`config.mk`:
```
export PLATFORM = ihp-sg13g2
export DESIGN_NAME = combat_scheduler
export DESIGN_NICKNAME = d
export VERILOG_FILES = /design/src/rtl/fight_pkg.sv /design/src/rtl/cpu_attack_timer.sv /design/src/rtl/combat_scheduler.sv
export SDC_FILE = /design/constraint.sdc
export NUM_CORES = 1
export LEC_CHECK = 0
export BUFFER_PORTS_ARGS = -buffer_cell sg13g2_buf_1
export CORE_UTILIZATION = 25
export CTS_CLUSTER_DIAMETER = 50
export DETAILED_ROUTE_END_ITERATION = 7
export PLACE_DENSITY_LB_ADDON = 0.15
export SLEW_MARGIN = 20
export SYNTH_ARGS = -nofsm -noshare
export SYNTH_HDL_FRONTEND = slang
export SYNTH_HIERARCHICAL = 1
export SYNTH_SLANG_ARGS = --single-unit
```
`constraint.sdc`:
```
create_clock -name clk -period 1.8 [get_ports clk]
set_input_delay 0.18 -clock clk [delete_from_list [all_inputs] [get_ports clk]]
set_output_delay 0.18 -clock clk [all_outputs]
set_load 0.01 [all_outputs]
```
`src/rtl/fight_pkg.sv`:
```
// Shared encodings and damage tables for the fight backend.
// Health arithmetic saturates at zero so the bars never wrap.
package fight_pkg;

  typedef enum logic [1:0] {
    STANDBY  = 2'b00,
    LIGHT    = 2'b01,
    HEAVY    = 2'b10,
    TYPE_INV = 2'b11
  } atk_type_t;

  typedef enum logic [1:0] {
    NO_HIT   = 2'b00,
    CRITICAL = 2'b01,
    NORMAL   = 2'b10,
    MISS     = 2'b11
  } roll_t;

  typedef enum logic [1:0] {
    PH_IDLE    = 2'b00,
    PH_FIGHT   = 2'b01,
    PH_P1_WIN  = 2'b10,
    PH_CPU_WIN = 2'b11
  } phase_t;

  localparam logic [7:0] DMG_LIGHT_NORM = 8'd1;
  localparam logic [7:0] DMG_LIGHT_CRIT = 8'd2;
  localparam logic [7:0] DMG_HEAVY_NORM = 8'd2;
  localparam logic [7:0] DMG_HEAVY_CRIT = 8'd4;
  localparam logic [7:0] DMG_CPU_NORM   = 8'd5;
  localparam logic [7:0] DMG_CPU_CRIT   = 8'd6;

  function automatic logic [7:0] sat_sub(input logic [7:0] a, input logic [7:0] b);
    return (a > b) ? (a - b) : 8'd0;
  endfunction

  function automatic logic [7:0] p1_damage(input logic [1:0] typ, input logic [1:0] roll);
    logic [7:0] dmg;
    dmg = 8'd0;
    if (typ == LIGHT) begin
      if (roll == CRITICAL) dmg = DMG_LIGHT_CRIT;
      else if (roll == NORMAL) dmg = DMG_LIGHT_NORM;
    end else if (typ == HEAVY) begin
      if (roll == CRITICAL) dmg = DMG_HEAVY_CRIT;
      else if (roll == NORMAL) dmg = DMG_HEAVY_NORM;
    end
    return dmg;
  endfunction

  function automatic logic [7:0] cpu_damage(input logic [1:0] roll);
    logic [7:0] dmg;
    dmg = 8'd0;
    if (roll == CRITICAL) dmg = DMG_CPU_CRIT;
    else if (roll == NORMAL) dmg = DMG_CPU_NORM;
    return dmg;
  endfunction

endpackage

```
`src/rtl/cpu_attack_timer.sv`:
```
// Modulo-PERIOD counter; o_expire pulses in the last count of each period.
// Clear has priority over enable so a round start always begins at zero.
module cpu_attack_timer #(
  parameter int PERIOD = 10_000_000
) (
  input  logic clk,
  input  logic reset_n,
  input  logic i_en,
  input  logic i_clr,
  output logic o_expire
);

  localparam int W = (PERIOD > 1) ? $clog2(PERIOD) : 1;

  logic [W-1:0] r_cnt;

  assign o_expire = i_en && !i_clr && (r_cnt == W'(PERIOD - 1));

  always_ff @(posedge clk or negedge reset_n) begin
    if (!reset_n) begin
      r_cnt <= '0;
    end else if (i_clr) begin
      r_cnt <= '0;
    end else if (i_en) begin
      r_cnt <= o_expire ? '0 : r_cnt + W'(1);
    end
  end

endmodule

```
`src/rtl/combat_scheduler.sv`:
```
// Round sequencer: phase FSM, player/CPU hit arbitration, cooldown and health.
// At most one hit is applied per cycle; the player wins ties, the CPU hit waits.
module combat_scheduler
  import fight_pkg::*;
#(
  parameter int START_HEALTH = 100,
  parameter int CPU_PERIOD   = 10_000_000,
  parameter int COOLDOWN     = 2_500_000
) (
  input  logic       clk,
  input  logic       reset_n,
  input  logic       start,
  input  logic       p1_req,
  input  logic [1:0] p1_type,
  input  logic [1:0] p1_roll,
  input  logic [1:0] cpu_roll,
  output logic [7:0] p1_health,
  output logic [7:0] cpu_health,
  output logic       cpu_attacking,
  output logic       p1_ack,
  output logic       p1_busy,
  output logic [1:0] phase
);

  localparam int         CD_W = (COOLDOWN > 0) ? $clog2(COOLDOWN + 1) : 1;
  localparam logic [7:0] HP0  = 8'(START_HEALTH);

  phase_t          r_phase, w_phase_nxt;
  logic [CD_W-1:0] r_cd;
  logic            r_pending, r_attacking, r_ack;
  logic [7:0]      r_p1_hp, r_cpu_hp;
  logic            w_fight, w_start_round, w_accept, w_cpu_apply, w_expire;
  logic [7:0]      w_cpu_hp_nxt, w_p1_hp_nxt, w_cpu_dmg;

  assign w_fight       = (r_phase == PH_FIGHT);
  assign w_start_round = start && !w_fight;
  assign w_accept      = w_fight && p1_req && (r_cd == '0) &&
                         ((p1_type == LIGHT) || (p1_type == HEAVY));
  assign w_cpu_apply   = w_fight && r_pending && !w_accept;
  assign w_cpu_dmg     = cpu_damage(cpu_roll);
  assign w_cpu_hp_nxt  = sat_sub(r_cpu_hp, p1_damage(p1_type, p1_roll));
  assign w_p1_hp_nxt   = sat_sub(r_p1_hp, w_cpu_dmg);

  cpu_attack_timer #(.PERIOD(CPU_PERIOD)) u_timer (
    .clk      (clk),
    .reset_n  (reset_n),
    .i_en     (w_fight),
    .i_clr    (w_start_round),
    .o_expire (w_expire)
  );

  always_ff @(posedge clk or negedge reset_n) begin
    if (!reset_n) r_phase <= PH_IDLE;
    else          r_phase <= w_phase_nxt;
  end

  // Round end is judged on the health value being written this cycle.
  always_comb begin
    w_phase_nxt = r_phase;
    case (r_phase)
      PH_FIGHT: begin
        if (w_accept && (w_cpu_hp_nxt == 8'd0))         w_phase_nxt = PH_P1_WIN;
        else if (w_cpu_apply && (w_p1_hp_nxt == 8'd0))  w_phase_nxt = PH_CPU_WIN;
      end
      default: begin
        if (start) w_phase_nxt = PH_FIGHT;
      end
    endcase
  end

  always_ff @(posedge clk or negedge reset_n) begin
    if (!reset_n) begin
      r_p1_hp     <= HP0;
      r_cpu_hp    <= HP0;
      r_cd        <= '0;
      r_pending   <= 1'b0;
      r_attacking <= 1'b0;
      r_ack       <= 1'b0;
    end else if (w_start_round) begin
      r_p1_hp     <= HP0;
      r_cpu_hp    <= HP0;
      r_cd        <= '0;
      r_pending   <= 1'b0;
      r_attacking <= 1'b0;
      r_ack       <= 1'b0;
    end else begin
      r_ack <= w_accept;
      if (w_accept)          r_cd <= CD_W'(COOLDOWN);
      else if (r_cd != '0)   r_cd <= r_cd - CD_W'(1);
      if (w_accept) r_cpu_hp <= w_cpu_hp_nxt;
      if (w_cpu_apply) begin
        r_p1_hp     <= w_p1_hp_nxt;
        r_attacking <= (w_cpu_dmg != 8'd0);
      end
      // A pending CPU hit never survives into an end phase.
      if (!w_fight || (w_phase_nxt != PH_FIGHT)) r_pending <= 1'b0;
      else if (w_expire)                         r_pending <= 1'b1;
      else if (w_cpu_apply)                      r_pending <= 1'b0;
    end
  end

  assign p1_health     = r_p1_hp;
  assign cpu_health    = r_cpu_hp;
  assign cpu_attacking = r_attacking;
  assign p1_ack        = r_ack;
  assign p1_busy       = (r_cd != '0);
  assign phase         = r_phase;

endmodule

```
Word-level counts from Yosys, hierarchy flattened
Cells that the tools add are included.
- memories: 0
- logic and storage cells: 79
- bits in latches: 0
- bits in registers: 67
- bits in read-only memories: 0
- output and inout bits: 21
- input bits: 10
- memory bits (writable): 0
- add/sub/neg operators: 4
- reduce and logical (&&, ||, !) cells: 25
- equality and inequality tests: 9
- divide/modulo/power cells: 0
- muxes and demuxes: 31
- bitwise logic cells: 0
- multipliers: 0
- shifts and indexed selects: 0
- order comparisons: 2
- operator list (cell ; count):
    $mux W24 ; 3
    $mux W22 ; 3
    $mux W8 ; 8
    $add A24 B1 Y24 const B ; 1
    $eq A24 B24 Y1 const B ; 1
    $logic_not A22 Y1 ; 1
    $reduce_bool A22 Y1 ; 1
    $sub A22 B1 Y22 const B ; 1
    $gt A8 B8 Y1 ; 2
    $logic_not A8 Y1 ; 2
    $sub A8 B8 Y8 ; 2
    $mux W2 ; 6
    $logic_and A1 B1 Y1 ; 10
    $mux W3 ; 3
    $eq A2 B1 Y1 const B ; 4
    $mux W1 ; 8
    $reduce_bool A8 Y1 ; 1
    $eq A2 B2 Y1 const B ; 3
    $reduce_bool A2 Y1 ; 3
    $reduce_bool A4 Y1 ; 1
    $logic_not A1 Y1 ; 3
    $reduce_bool A3 Y1 ; 1
    $logic_or A1 B1 Y1 ; 2
    $ne A2 B1 Y1 const B ; 1

Logic depth before layout (Yosys ltp)
Gate-level depths: netlist (run 1).
- word-level depth: 15
- depth in mapped cells: 11
- mapped depth without buffers: 9

By module
The synthesis (run 1) kept the hierarchy.
- modules (own cells, without submodules) (module ; instances ; cells each ; area an instance (um2) ; seq. area each (um2)):
    combat_scheduler ; 1 ; 272 ; 4336.3 ; 2106.5
    cpu_attack_timer ; 1 ; 144 ; 2376.9 ; 1175.7

Worst setup path after synthesis (run 1)
Ideal clock, no wire load.
- path kind: reg2reg
- start point: register r_phase[1], in the netlist phase[1]
- end point: register r_pending
- slack: 0.272 ns
- setup time: 0.139 ns
- data arrival time: 1.389 ns
- path buffers: 2
- cell stages (with the launch flop): 12
- period minus slack after synthesis: 1.528 ns
- cells stage by stage: dfrbpq_1 -> nand2b_1 -> nand2_1 -> inv_1 -> buf_1 -> buf_1 -> nor4_1 -> and4_1 -> nand3_1 -> inv_1 -> a21oi_1 -> nor4_1
- elaborated cells on any way between the ends: 24
- RTL lines (item ; line ; source):
    start, declared ; combat_scheduler.sv:28 ; phase_t r_phase, w_phase_nxt;
    start signal, assigned ; combat_scheduler.sv:54 ; else r_phase <= w_phase_nxt;
    $eq A2 B1 Y1 (*) ; combat_scheduler.sv:35 ; assign w_fight = (r_phase == PH_FIGHT);
    $logic_not A1 Y1 (*) ; combat_scheduler.sv:36 ; assign w_start_round = start && !w_fight;
    $logic_and A1 B1 Y1 (*) ; combat_scheduler.sv:36 ;
    via w_start_round ; combat_scheduler.sv:32 ; logic w_fight, w_start_round, w_accept, w_cpu_apply, w_expire;
    $logic_not A1 Y1 (*) ; cpu_attack_timer.sv:17 ; assign o_expire = i_en && !i_clr && (r_cnt == W'(PERIOD - 1));
    $logic_and A1 B1 Y1 (*) (2 in a row) ; cpu_attack_timer.sv:17 ;
    via w_expire ; combat_scheduler.sv:32 ;
    $mux W1 ; combat_scheduler.sv:97 ; else if (w_expire) r_pending <= 1'b1;
    $mux W1 ; combat_scheduler.sv:96 ; if (!w_fight || (w_phase_nxt != PH_FIGHT)) r_pending <= 1'b0;
    $mux W1 ; combat_scheduler.sv:79 ; end else if (w_start_round) begin
    end signal, assigned ; combat_scheduler.sv:96 ;
    end signal, assigned ; combat_scheduler.sv:97 ;
    end signal, assigned ; combat_scheduler.sv:98 ; else if (w_cpu_apply) r_pending <= 1'b0;
    end, declared ; combat_scheduler.sv:30 ; logic r_pending, r_attacking, r_ack;
The timed path passes the listed nets; every way through them passes the cells marked *.
A chain may end at the register's enable or synchronous reset.

Final worst setup path (run 1)
- start point: register r_cd[19]
- end point: output p1_busy
- cells in the longest elaborated chain, start to end: 1
- ends and longest elaborated chain (item ; line ; source):
    start, declared ; combat_scheduler.sv:29 ; logic [CD_W-1:0] r_cd;
    start signal, assigned ; combat_scheduler.sv:88 ; if (w_accept) r_cd <= CD_W'(COOLDOWN);
    start signal, assigned ; combat_scheduler.sv:89 ; else if (r_cd != '0) r_cd <= r_cd - CD_W'(1);
    $reduce_bool A22 Y1 ; combat_scheduler.sv:106 ; assign p1_busy = (r_cd != '0);
    end, declared ; combat_scheduler.sv:21 ; output logic p1_busy,
Every way passes these cells.

==> metrics.txt, run 1 <==
# TYPE chip_impl_metric gauge
chip_impl_info{name="outcome",value="finished with violations"} 1
chip_impl_info{name="violations",value="max-fanout violations"} 1
chip_impl_info{name="tritoncts",value="built"} 1
chip_impl_metric{name="first_global_vias",unit=""} 3326
chip_impl_metric{name="routed_wire_length_per_instance",unit="um"} 25.6
chip_impl_metric{name="syn_nets",unit=""} 426
chip_impl_metric{name="dpl_cell_area",unit="sq um"} 7090
chip_impl_metric{name="drv.max_cap_violation_count",unit=""} 0
chip_impl_metric{name="globalRoutemetal3Util",unit=""} 0.0808
chip_impl_metric{name="pin_count",unit=""} 31
chip_impl_metric{name="via_per_inst",unit=""} 6.28
chip_impl_info{name="critical_path_start_end_classification",value="flop to output port"} 1
chip_impl_metric{name="grt_start_max_net_pins",unit=""} 17
chip_impl_info{name="clockRootBuffer",value="sg13g2_buf_8"} 1
chip_impl_metric{name="syn-cell-area",unit="sq um"} 6710
chip_impl_info{name="crit_path_start_kind",value="flop"} 1
chip_impl_metric{name="starting_density_of_the_core",unit=""} 0.259
chip_impl_info{name="layout.cells.most_common_list",value="67 x sg13g2_dfrbpq_1, 64 x sg13g2_buf_1, 50 x sg13g2_nor2_1"} 1
chip_impl_metric{name="setup-tns-final",unit="ns"} 0
chip_impl_metric{name="clock_path_buffers",unit=""} 2
chip_impl_metric{name="coreArea",unit="sq um"} 25900
chip_impl_metric{name="layout.cell_area.non_filler",unit="sq um"} 7940
chip_impl_metric{name="grt_pass1_wl",unit="um"} 21000
chip_impl_metric{name="die_wd",unit="um"} 199
chip_impl_metric{name="syn2layout_area_growth",unit="%"} 18.2
chip_impl_metric{name="placed_wire_length_estimate",unit="um"} 9800
chip_impl_metric{name="metal2_usage",unit=""} 0.104
chip_impl_metric{name="yosys_register_bits",unit=""} 67
chip_impl_metric{name="die_h",unit="um"} 199
chip_impl_metric{name="fin_skew",unit="ns"} 0.00991
chip_impl_metric{name="power.density_cell_area",unit="nW/um^2"} 490
chip_impl_info{name="crit_path_capture_type",value="output port"} 1
chip_impl_metric{name="maxSlewHeadroom",unit=""} 0.834
chip_impl_metric{name="cp_data_required_time",unit="ns"} 1.62
chip_impl_metric{name="drc",unit=""} 0
chip_impl_metric{name="max_fo_critical_path",unit=""} 6
chip_impl_metric{name="post_synthesis_instance_total",unit=""} 416
chip_impl_metric{name="fill_cells",unit=""} 1723
chip_impl_metric{name="final_max_slew_viol_count",unit=""} 0
chip_impl_metric{name="final_min_period_over_clock_period",unit=""} 0.903
chip_impl_metric{name="routed_wl",unit="um"} 12900
chip_impl_metric{name="firstDrtPassIters",unit=""} 4
chip_impl_metric{name="final_layout_size_suffix_gt1_frac",unit=""} 0.0714
chip_impl_metric{name="timing.critical_path.arrival",unit="ns"} 1.45
chip_impl_metric{name="detailedRoute.firstIterationViolations",unit=""} 151
chip_impl_metric{name="initial_antenna_violation_count",unit=""} 0
chip_impl_metric{name="ctsHtreeMaxLevel",unit=""} 4
chip_impl_metric{name="gp_congestion",unit=""} 0.479
chip_impl_metric{name="global_route.overflow_total",unit=""} 0
chip_impl_metric{name="timing.final.setup_violations",unit=""} 0
chip_impl_info{name="timing.hold.worst.class",value="input pin to flop"} 1
chip_impl_metric{name="placement_rows",unit=""} 42
chip_impl_metric{name="fin_crit_period",unit="ns"} 1.63
chip_impl_metric{name="worstMarginPinSlew",unit="ns"} 0.416
chip_impl_metric{name="finish.utilization",unit=""} 0.306
chip_impl_info{name="gr-max-usage-layer",value="Metal2"} 1
chip_impl_metric{name="die_area",unit="sq um"} 39500
chip_impl_metric{name="final-hold-violation-count",unit=""} 0
chip_impl_metric{name="numClockSinks",unit=""} 67
chip_impl_metric{name="cts_inserted_buffers",unit=""} 17
chip_impl_info{name="mostFrequentLayoutCell",value="sg13g2_dfrbpq_1"} 1
chip_impl_metric{name="synth_area_per_cell",unit="sq um"} 16.1
chip_impl_metric{name="via_count",unit=""} 3165
chip_impl_metric{name="number_of_hold_buffers_added_after_cts",unit=""} 0
chip_impl_metric{name="clock_latency_on_the_worst_skew_pair",unit="ns"} 0.29
chip_impl_metric{name="yosys.cell_types.count",unit=""} 37
chip_impl_metric{name="rrSetupSlack",unit="ns"} 0.20
chip_impl_metric{name="detail-route-antenna-nets",unit=""} 0
chip_impl_metric{name="grt_use_metal4",unit=""} 0.000448
chip_impl_metric{name="irDropWorstVdd",unit="mV"} 7.71
chip_impl_metric{name="tap-cell-count",unit=""} 0
chip_impl_info{name="rsz0062_at_grt",value="false"} 1
chip_impl_metric{name="synth_warnings",unit=""} 4
chip_impl_metric{name="drv_fanout",unit=""} 1
chip_impl_metric{name="timing.fmax",unit="MHz"} 615
chip_impl_metric{name="cts.reportedPaths.clkPinSlew",unit="ns"} 0.03
chip_impl_metric{name="numPortBuffers",unit=""} 30
chip_impl_metric{name="cellLeakagePower",unit="nW"} 1160
chip_impl_metric{name="p_total",unit="mW"} 3.89
chip_impl_metric{name="diodes_inserted",unit=""} 0
chip_impl_metric{name="num-nets-final",unit=""} 503
chip_impl_metric{name="synth.yosys.seq_area_share",unit=""} 0.489
chip_impl_metric{name="globalRouteTotalUtil",unit=""} 0.0458
-- per-layer routing --
layer,wire [um],part of all wire
Metal5,0,0
Metal4,183,0.014
Metal3,6090,0.47
Metal2,6630,0.51
-- through the flow --
stage          setup WS [ns]  hold slack, ns  instances
6_report               0.174           0.145        504
5_1_grt               0.0240           0.152        504
4_1_cts               0.0451           0.125        501
3_5_place_dp           0.160           0.279        471
3_3_place_gp           0.155           0.276        471
2_1_floorplan          0.272           0.257        416
-- sequential cells by signal, summed over array words and instances, names as in the netlist --
signal	flops
u_timer/r_cnt	24
r_cd	22
cpu_health	8
p1_health	8
phase	2
cpu_attacking	1
p1_ack	1
r_pending	1
-- report_power, final --
part           switching (mW)  internal, mW
registers                   0          1.92
logic                  0.0458        0.0204
clock network           0.549          1.35
total                   0.594          3.29
-- area by class of cell --
| class | instances | area, sq um | share of cell area |
|---|---|---|---|
| Sequential cell | 67 | 3280 | 0.413 |
| Clock buffer | 17 | 749 | 0.0944 |
| Timing Repair Buffer | 67 | 492 | 0.0619 |
| Inverter | 26 | 143 | 0.0181 |
| Multi-Input combinational cell | 314 | 3200 | 0.403 |
| Clock inverter | 13 | 70.8 | 0.00891 |
-- final timing paths --
| path | startpoint | to | cells past startpoint |
|---|---|---|---|
| setup / recovery | r_cd[19]$_DFFE_PN0P_ | p1_busy | 5 |
| hold / removal | start | cpu_health[5]$_DFFE_PN1P_ | 2 |
| setup reg to reg | r_cd[19]$_DFFE_PN0P_ | cpu_health[6]$_DFFE_PN1P_ | 7 |
| hold reg to reg | cpu_attacking$_DFFE_PN0P_ | cpu_attacking$_DFFE_PN0P_ | 2 |
| max in group asynchronous | reset_n | cpu_attacking$_DFFE_PN0P_ | 3 |
| min in group asynchronous | reset_n | u_timer/r_cnt[2]$_DFFE_PN0P_ | 1 |
-- cells in the mapped netlist (all sizes together) --
| cell type | number | area share |
|---|---|---|
| nand3 | 24 | 0.032 |
| mux2 | 1 | 0.0027 |
| a22oi | 2 | 0.0032 |
| nor3 | 20 | 0.030 |
| or4 | 7 | 0.016 |
| nor2 | 52 | 0.057 |
| and2 | 9 | 0.012 |
| buf | 9 | 0.014 |
| nand4 | 14 | 0.023 |
| nor2b | 3 | 0.0041 |
| xnor2 | 11 | 0.024 |
| o21ai | 24 | 0.032 |
| a21o | 4 | 0.0076 |
| and3 | 3 | 0.0057 |
| xor2 | 21 | 0.045 |
| nor4 | 13 | 0.026 |
| and4 | 4 | 0.0086 |
| inv | 26 | 0.021 |
| a21oi | 34 | 0.047 |
| dfrbpq | 67 | 0.49 |
| or2 | 9 | 0.013 |
| or3 | 6 | 0.012 |
| nand3b | 5 | 0.0095 |
| a221oi | 9 | 0.019 |
| nand2b | 16 | 0.022 |
| nand2 | 23 | 0.025 |
-- cells by family after synthesis --
kind of cell	after synthesis	synth area share
compound gates	73	0.109
flops	67	0.489
buf+inv	35	0.0349
xor+xnor	32	0.0692
simple gates	208	0.295
mux	1	0.00270
-- critical path: stages, from the launching register on --
cell             delay, ns
sg13g2_dfrbpq_1       0.20
sg13g2_nor3_1         0.24
sg13g2_nand4_1        0.29
sg13g2_nor2_2         0.20
sg13g2_inv_1          0.10
sg13g2_buf_1          0.11
-- repair_timing --
| item | CTS | global route |
|---|---|---|
| gates resized for setup | 0 | 1 |
| endpoints found under the setup margin | 0 | 4 |
| setup buffers | 0 | 3 |
No activity file was read; power rests on OpenSTA's default activity.
==> inputs of run 2 (changes only) <==
--- a/config.mk
+++ b/config.mk
@@ -12,3 +12,2 @@
 export PLACE_DENSITY_LB_ADDON = 0.15
-export SLEW_MARGIN = 20
 export SYNTH_ARGS = -nofsm -noshare
==> constraint.sdc (replaced) <==
create_clock -name clk -period 1.8 [get_ports clk]
set_input_delay 0.36 -clock clk [delete_from_list [all_inputs] [get_ports clk]]
set_output_delay 0.36 -clock clk [all_outputs]
set_load 0.01 [all_outputs]
==> run 2 against run 1 <==
The flow still finishes with violations (max-fanout violations); core utilization up 0.070 points; non-clock buffer count unchanged; clock power about the same; design area up 0.23%; register-to-register slack better by 0.04 ns; setup slack worse by 0.0093 ns; critical endpoint unchanged.
==> metrics.txt, run 2 (same netlist as run 1, synthesis figures left out) <==
# TYPE chip_impl_metric gauge
chip_impl_metric{name="syn2layout_area_growth",unit="%"} 18.5
chip_impl_info{name="crit_chain",value="or4_2 -> or3_2 -> nor2_2 -> inv_2 -> buf_1"} 1
chip_impl_metric{name="coreArea",unit="sq um"} 25900
chip_impl_metric{name="pin_count",unit=""} 31
chip_impl_metric{name="final-hold-violation-count",unit=""} 0
chip_impl_metric{name="place_ws",unit="ns"} 0.103
chip_impl_metric{name="firstDrtPassIters",unit=""} 4
chip_impl_info{name="clockRootBuffer",value="sg13g2_buf_8"} 1
chip_impl_metric{name="die_wd",unit="um"} 199
chip_impl_metric{name="numClockSinks",unit=""} 67
chip_impl_metric{name="sum_of_metal3_wire_segment_lengths_after_detailed_routing",unit="um"} 6010
chip_impl_metric{name="multi_input_area",unit="sq um"} 3200
chip_impl_metric{name="timing.critical_path.arrival",unit="ns"} 1.28
chip_impl_metric{name="final_layout_size_suffix_gt1_frac",unit=""} 0.0754
chip_impl_info{name="worst_path_max_delay_cell",value="sg13g2_or4_2"} 1
chip_impl_metric{name="routed_wire_length_per_instance",unit="um"} 25.9
chip_impl_metric{name="placed_wire_length_estimate",unit="um"} 9840
chip_impl_metric{name="intPower",unit="mW"} 3.29
chip_impl_metric{name="dr_wl_metal4",unit="um"} 42
chip_impl_metric{name="starting_density_of_the_core",unit=""} 0.259
chip_impl_metric{name="die_area",unit="sq um"} 39500
chip_impl_metric{name="numPortBuffers",unit=""} 30
chip_impl_metric{name="detail-route-antenna-nets",unit=""} 0
chip_impl_metric{name="worst_slack",unit="ns"} 0.165
chip_impl_metric{name="clock_latency_on_the_worst_skew_pair",unit="ns"} 0.29
chip_impl_metric{name="finish.utilization",unit=""} 0.307
chip_impl_metric{name="clock_power_share",unit=""} 0.489
chip_impl_metric{name="placed_cells",unit=""} 473
chip_impl_metric{name="irDropWorstVdd",unit="mV"} 12.7
chip_impl_metric{name="worstMarginPinSlew",unit="ns"} 0.463
chip_impl_info{name="mostFrequentLayoutCell",value="sg13g2_dfrbpq_1"} 1
chip_impl_metric{name="cts.reportedPaths.clkPinSlew",unit="ns"} 0.03
chip_impl_metric{name="cts_inserted_buffers",unit=""} 17
chip_impl_metric{name="p_total",unit="mW"} 3.89
chip_impl_metric{name="cellLeakagePower",unit="nW"} 1160
chip_impl_metric{name="drc",unit=""} 0
chip_impl_metric{name="register_area",unit="sq um"} 3280
chip_impl_metric{name="cp_num_buf_inv",unit=""} 2
chip_impl_info{name="largest-register",value="u_timer/r_cnt"} 1
chip_impl_metric{name="via_per_inst",unit=""} 6.30
chip_impl_info{name="timing.hold.worst.class",value="flop to flop"} 1
chip_impl_metric{name="first_global_vias",unit=""} 3328
chip_impl_metric{name="detailedRoute.firstIterationViolations",unit=""} 155
chip_impl_metric{name="grt_start_max_net_pins",unit=""} 17
chip_impl_metric{name="number_of_hold_buffers_added_after_cts",unit=""} 0
chip_impl_metric{name="worst_hold_slack",unit="ns"} 0.284
chip_impl_metric{name="max_fo_critical_path",unit=""} 6
chip_impl_metric{name="drv.max_cap_violation_count",unit=""} 0
chip_impl_info{name="critical_path_start_end_classification",value="flop to output port"} 1
chip_impl_metric{name="tap-cell-count",unit=""} 0
chip_impl_info{name="crit_path_capture_type",value="output port"} 1
chip_impl_metric{name="die_h",unit="um"} 199
chip_impl_metric{name="gp_congestion",unit=""} 0.482
chip_impl_metric{name="reg2reg_depth",unit=""} 8
chip_impl_metric{name="hold-path-cell-count",unit=""} 1
chip_impl_metric{name="cp_num_cells",unit=""} 5
chip_impl_metric{name="swShare",unit=""} 0.154
chip_impl_metric{name="grt_pass1_wl",unit="um"} 21500
chip_impl_metric{name="final_min_period_over_clock_period",unit=""} 0.909
chip_impl_metric{name="layout.cell_area.non_filler",unit="sq um"} 7960
chip_impl_metric{name="diodes_inserted",unit=""} 0
chip_impl_metric{name="routed_wl",unit="um"} 13100
chip_impl_metric{name="clock_path_buffers",unit=""} 2
chip_impl_metric{name="maxSlewHeadroom",unit=""} 0.815
chip_impl_metric{name="dpl_cell_area",unit="sq um"} 7120
chip_impl_info{name="outcome",value="finished with violations"} 1
chip_impl_metric{name="placement_rows",unit=""} 42
chip_impl_metric{name="finalNonFillerCells",unit=""} 504
chip_impl_metric{name="globalRouteTotalUtil",unit=""} 0.0474
chip_impl_metric{name="fill_cells",unit=""} 1734
chip_impl_info{name="rsz0062_at_grt",value="false"} 1
chip_impl_metric{name="fin_crit_period",unit="ns"} 1.64
chip_impl_metric{name="timing.final.setup_violations",unit=""} 0
chip_impl_info{name="crit_path_start_kind",value="flop"} 1
chip_impl_info{name="violations",value="max-fanout violations"} 1
chip_impl_metric{name="via_count",unit=""} 3176
chip_impl_metric{name="route.layer.metal2.wl",unit="um"} 7010
chip_impl_info{name="largest_registers",value="u_timer/r_cnt x24, r_cd x22"} 1
chip_impl_metric{name="global_route.overflow_total",unit=""} 0
chip_impl_metric{name="num-nets-final",unit=""} 503
chip_impl_info{name="tritoncts",value="built"} 1
chip_impl_metric{name="timing.fmax",unit="MHz"} 611
chip_impl_metric{name="fin_skew",unit="ns"} 0.00293
chip_impl_metric{name="critPathMaxStageDelay",unit="ns"} 0.31
chip_impl_metric{name="setup-tns-final",unit="ns"} 0
chip_impl_info{name="layout.cells.most_common_list",value="67 x sg13g2_dfrbpq_1, 63 x sg13g2_buf_1, 50 x sg13g2_nor2_1"} 1
chip_impl_metric{name="power.density_cell_area",unit="nW/um^2"} 489
chip_impl_metric{name="drv_fanout",unit=""} 1
chip_impl_metric{name="cp_data_required_time",unit="ns"} 1.44
chip_impl_metric{name="final_max_slew_viol_count",unit=""} 0
chip_impl_metric{name="p_sw",unit="mW"} 0.598
chip_impl_metric{name="sequentialPowerShare",unit=""} 0.494
chip_impl_metric{name="comb_power_share",unit=""} 0.018
chip_impl_metric{name="initial_antenna_violation_count",unit=""} 0
chip_impl_info{name="highest_layer",value="Metal4"} 1
chip_impl_metric{name="ctsHtreeMaxLevel",unit=""} 4
chip_impl_metric{name="largest_register_ff_count",unit=""} 24
chip_impl_info{name="critPathTopFamily",value="simple AND/OR/NAND/NOR gates"} 1
run 2: final cells by class:
type	instances	area share
timing repair buffer	67	0.0639
clock buffer	17	0.0942
clock inverter	13	0.00889
sequential	67	0.413
multi-input combinational	314	0.402
inverter	26	0.0182
run 2: timing repair:
action / 4_1_cts / 5_1_grt
gates resized for setup: 0 / 2
setup buffers: 0 / 1
setup endpoints to repair: 0 / 3
run 2: worst register-to-register path, stage by stage, from the launching register on:
cell and delay [ns]:
sg13g2_dfrbpq_1 0.19, sg13g2_nand2b_1 0.11, sg13g2_inv_1 0.15, sg13g2_nand3_1 0.20, sg13g2_nor4_2 0.33, sg13g2_buf_1 0.18
sg13g2_nand3_1 0.11, sg13g2_xor2_1 0.12, sg13g2_nor2_1 0.05
run 2: power groups by stage:
stage,logic [mW],registers [mW],clock network (mW)
after floorplan,0.0264,1.94,0
after global placement,0.0688,1.94,0
after detailed placement,0.0689,1.94,0
after CTS,0.0697,1.92,1.94
after global routing,0.0770,1.92,2.01
final,0.0687,1.92,1.90
run 2: worst paths after layout:
kind | from | endpoint | slack [ns]
min reg2reg | p1_health[6]$_DFFE_PN1P_ | p1_health[7]$_DFFE_PN0P_ | 0.28
max | r_cd[0]$_DFFE_PN0P_ | p1_busy | 0.16
min in group asynchronous | reset_n | r_cd[21]$_DFFE_PN0P_ | 0.46
max reg2reg | phase[1]$_DFF_PN0_ | u_timer/r_cnt[17]$_DFFE_PN0P_ | 0.24
min | p1_health[6]$_DFFE_PN1P_ | p1_health[7]$_DFFE_PN0P_ | 0.28
max in group asynchronous | reset_n | u_timer/r_cnt[7]$_DFFE_PN0P_ | 0.95
run 2: routing by layer:
layer,global-route usage,vias up
Metal5,0,-
Metal4,0,0
Metal3,0.0792,10
Metal2,0.114,1475
Metal1,-,1691
==> inputs of run 3 (changes only) <==
- ABC_AREA: default -> 0
- BUFFER_PORTS_ARGS: -buffer_cell sg13g2_buf_1 -> default
- CAP_MARGIN: default -> 15
- DONT_BUFFER_PORTS: default -> 1
==> run 3 against run 2 <==
The flow still finishes with violations (max-fanout violations); hold slack worse by 0.13 ns; core utilization decreased by 1.2 points; register-to-register slack got worse by 0.04 ns; sequential power is essentially flat; clock skew shrank 0.00077 ns; sequential share of layout area up 1.7 points; non-clock buffer count decreased by 40; highest routed layer unchanged.
==> metrics.txt, run 3 (same netlist as run 1, synthesis figures left out) <==
# TYPE chip_impl_metric gauge
chip_impl_metric{name="detail-route-antenna-nets",unit=""} 0
chip_impl_metric{name="placed_wire_length_estimate",unit="um"} 9290
chip_impl_info{name="reg2reg_from",value="phase[1]$_DFF_PN0_"} 1
chip_impl_metric{name="num-nets-final",unit=""} 463
chip_impl_metric{name="globalRouteTotalUtil",unit=""} 0.0468
chip_impl_metric{name="timing.fmax",unit="MHz"} 624
chip_impl_metric{name="numPortBuffers",unit=""} 0
chip_impl_info{name="crit_path_start_kind",value="flop"} 1
chip_impl_metric{name="routed_wire_length_per_instance",unit="um"} 27.8
chip_impl_metric{name="gp_congestion",unit=""} 0.480
chip_impl_metric{name="largest_register_ff_count",unit=""} 24
chip_impl_metric{name="firstDrtPassIters",unit=""} 4
chip_impl_info{name="largest-register",value="u_timer/r_cnt"} 1
chip_impl_metric{name="routed_wl",unit="um"} 12900
chip_impl_metric{name="worstMarginPinSlew",unit="ns"} 0.390
chip_impl_metric{name="place_ws",unit="ns"} 0.114
chip_impl_metric{name="tap-cell-count",unit=""} 0
chip_impl_metric{name="cts.reportedPaths.clkPinSlew",unit="ns"} 0.03
chip_impl_metric{name="clock_latency_on_the_worst_skew_pair",unit="ns"} 0.29
chip_impl_metric{name="via_count",unit=""} 3086
chip_impl_metric{name="max_fo_critical_path",unit=""} 7
chip_impl_metric{name="numClockSinks",unit=""} 67
chip_impl_metric{name="cts-resized-gates",unit=""} 0
chip_impl_info{name="min-delay-start",value="start"} 1
chip_impl_metric{name="final-hold-violation-count",unit=""} 0
chip_impl_info{name="crit_path_start",value="phase[1]$_DFF_PN0_"} 1
chip_impl_info{name="rsz0062_at_grt",value="false"} 1
chip_impl_metric{name="final_min_period_over_clock_period",unit=""} 0.890
chip_impl_metric{name="grt_pass1_wl",unit="um"} 21000
chip_impl_metric{name="die_area",unit="sq um"} 39500
chip_impl_metric{name="drc",unit=""} 0
chip_impl_info{name="tritoncts",value="built"} 1
chip_impl_metric{name="syn2layout_area_growth",unit="%"} 13.9
chip_impl_metric{name="fin_skew",unit="ns"} 0.00216
chip_impl_metric{name="die_h",unit="um"} 199
chip_impl_info{name="timing.hold.worst.class",value="input pin to flop"} 1
chip_impl_metric{name="detailedRoute.firstIterationViolations",unit=""} 169
chip_impl_metric{name="finalNonFillerCells",unit=""} 464
chip_impl_metric{name="global_route.overflow_total",unit=""} 0
chip_impl_metric{name="dpl_cell_area",unit="sq um"} 6800
chip_impl_metric{name="cp_data_required_time",unit="ns"} 1.97
chip_impl_metric{name="irDropWorstVdd",unit="mV"} 5.52
chip_impl_metric{name="number_of_hold_buffers_added_after_cts",unit=""} 0
chip_impl_metric{name="drv.max_cap_violation_count",unit=""} 0
chip_impl_metric{name="cts_inserted_buffers",unit=""} 17
chip_impl_metric{name="pin_count",unit=""} 31
chip_impl_metric{name="placed_cells",unit=""} 432
chip_impl_metric{name="cellLeakagePower",unit="nW"} 1180
chip_impl_info{name="mostFrequentLayoutCell",value="sg13g2_dfrbpq_1"} 1
chip_impl_metric{name="worst_slack",unit="ns"} 0.197
chip_impl_metric{name="layout.cell_area.non_filler",unit="sq um"} 7650
chip_impl_metric{name="coreArea",unit="sq um"} 25900
chip_impl_metric{name="die_wd",unit="um"} 199
chip_impl_info{name="layout.cells.most_common_list",value="67 x sg13g2_dfrbpq_1, 51 x sg13g2_nor2_1, 38 x sg13g2_inv_1"} 1
chip_impl_metric{name="p_total",unit="mW"} 3.86
chip_impl_metric{name="maxSlewHeadroom",unit=""} 0.844
chip_impl_info{name="crit_path_capture_type",value="flop"} 1
chip_impl_metric{name="grt_start_max_net_pins",unit=""} 68
chip_impl_metric{name="worst_hold_slack",unit="ns"} 0.152
chip_impl_metric{name="first_global_vias",unit=""} 3223
chip_impl_info{name="clockRootBuffer",value="sg13g2_buf_8"} 1
chip_impl_metric{name="final_layout_size_suffix_gt1_frac",unit=""} 0.0711
chip_impl_info{name="critical_path_start_end_classification",value="flop to flop"} 1
chip_impl_metric{name="initial_antenna_violation_count",unit=""} 0
chip_impl_metric{name="finish.utilization",unit=""} 0.295
chip_impl_metric{name="setup-tns-final",unit="ns"} 0
chip_impl_metric{name="timing.final.setup_violations",unit=""} 0
chip_impl_info{name="largest_registers",value="u_timer/r_cnt x24, r_cd x22"} 1
chip_impl_metric{name="fin_crit_period",unit="ns"} 1.60
chip_impl_metric{name="via_per_inst",unit=""} 6.65
chip_impl_metric{name="clock_path_buffers",unit=""} 2
chip_impl_metric{name="starting_density_of_the_core",unit=""} 0.259
chip_impl_info{name="violations",value="max-fanout violations"} 1
chip_impl_metric{name="drv_fanout",unit=""} 1
chip_impl_metric{name="power.density_cell_area",unit="nW/um^2"} 505
chip_impl_metric{name="placement_rows",unit=""} 42
chip_impl_metric{name="fill_cells",unit=""} 1728
chip_impl_metric{name="ctsHtreeMaxLevel",unit=""} 4
chip_impl_info{name="outcome",value="finished with violations"} 1
chip_impl_metric{name="timing.critical_path.arrival",unit="ns"} 1.77
chip_impl_metric{name="final_max_slew_viol_count",unit=""} 0
chip_impl_metric{name="diodes_inserted",unit=""} 0
==> run 3: cell count changes in the layout (fill, tap and decap cells not counted), sizes merged <==
cell,previous run,this run
buf,84,44
==> run 3: final cells by class <==
class,count,area (sq um),area share
flip-flops and latches,67,3280,0.429
repair buffers,27,203,0.0266
inverters,26,143,0.0187
clock buffers,17,749,0.0980
multi-input cells,314,3200,0.418
clock inverters,13,70.8,0.00925
==> run 3: per-layer routing <==
| layer | GRT usage | routed length [um] | vias up | share of wire |
|---|---|---|---|---|
| Metal5 | 0 | 0 | - | 0 |
| Metal4 | 0 | 67 | 0 | 0.0052 |
| Metal3 | 0.0818 | 6140 | 19 | 0.48 |
| Metal2 | 0.108 | 6670 | 1452 | 0.52 |
| Metal1 | - | - | 1615 | - |
==> run 3: timing repair <==
| item | in CTS | in global routing |
|---|---|---|
| setup buffers | 0 | 2 |
| setup endpoints to repair | 0 | 5 |
| endpoints found under the hold margin | 0 | 0 |
==> run 3: worst max-delay path: stages, from the launching register on <==
cell	delay [ns]
sg13g2_dfrbpq_1	0.20
sg13g2_nand2b_1	0.14
sg13g2_inv_1	0.16
sg13g2_nand3_1	0.20
sg13g2_nor4_2	0.35
sg13g2_buf_1	0.16
sg13g2_nand3_1	0.10
sg13g2_xor2_1	0.11
sg13g2_nor2_1	0.05
==> run 3: final timing paths <==
| check | cells after the start | slack [ns] | end |
|---|---|---|---|
| setup reg to reg | 8 | 0.20 | u_timer/r_cnt[14]$_DFFE_PN0P_ |
| min in group asynchronous | 0 | 0.17 | r_cd[3]$_DFFE_PN0P_ |
| setup / recovery | 8 | 0.20 | u_timer/r_cnt[14]$_DFFE_PN0P_ |
| hold / removal | 1 | 0.15 | r_cd[12]$_DFFE_PN0P_ |
| hold reg to reg | 1 | 0.28 | p1_health[7]$_DFFE_PN0P_ |
| max in group asynchronous | 0 | 1.58 | u_timer/r_cnt[15]$_DFFE_PN0P_ |
==> run 3: report_power, final <==
part	internal (mW)	switching, mW
Sequential	1.92	0
Combinational	0.0133	0.0209
Clock	1.35	0.554
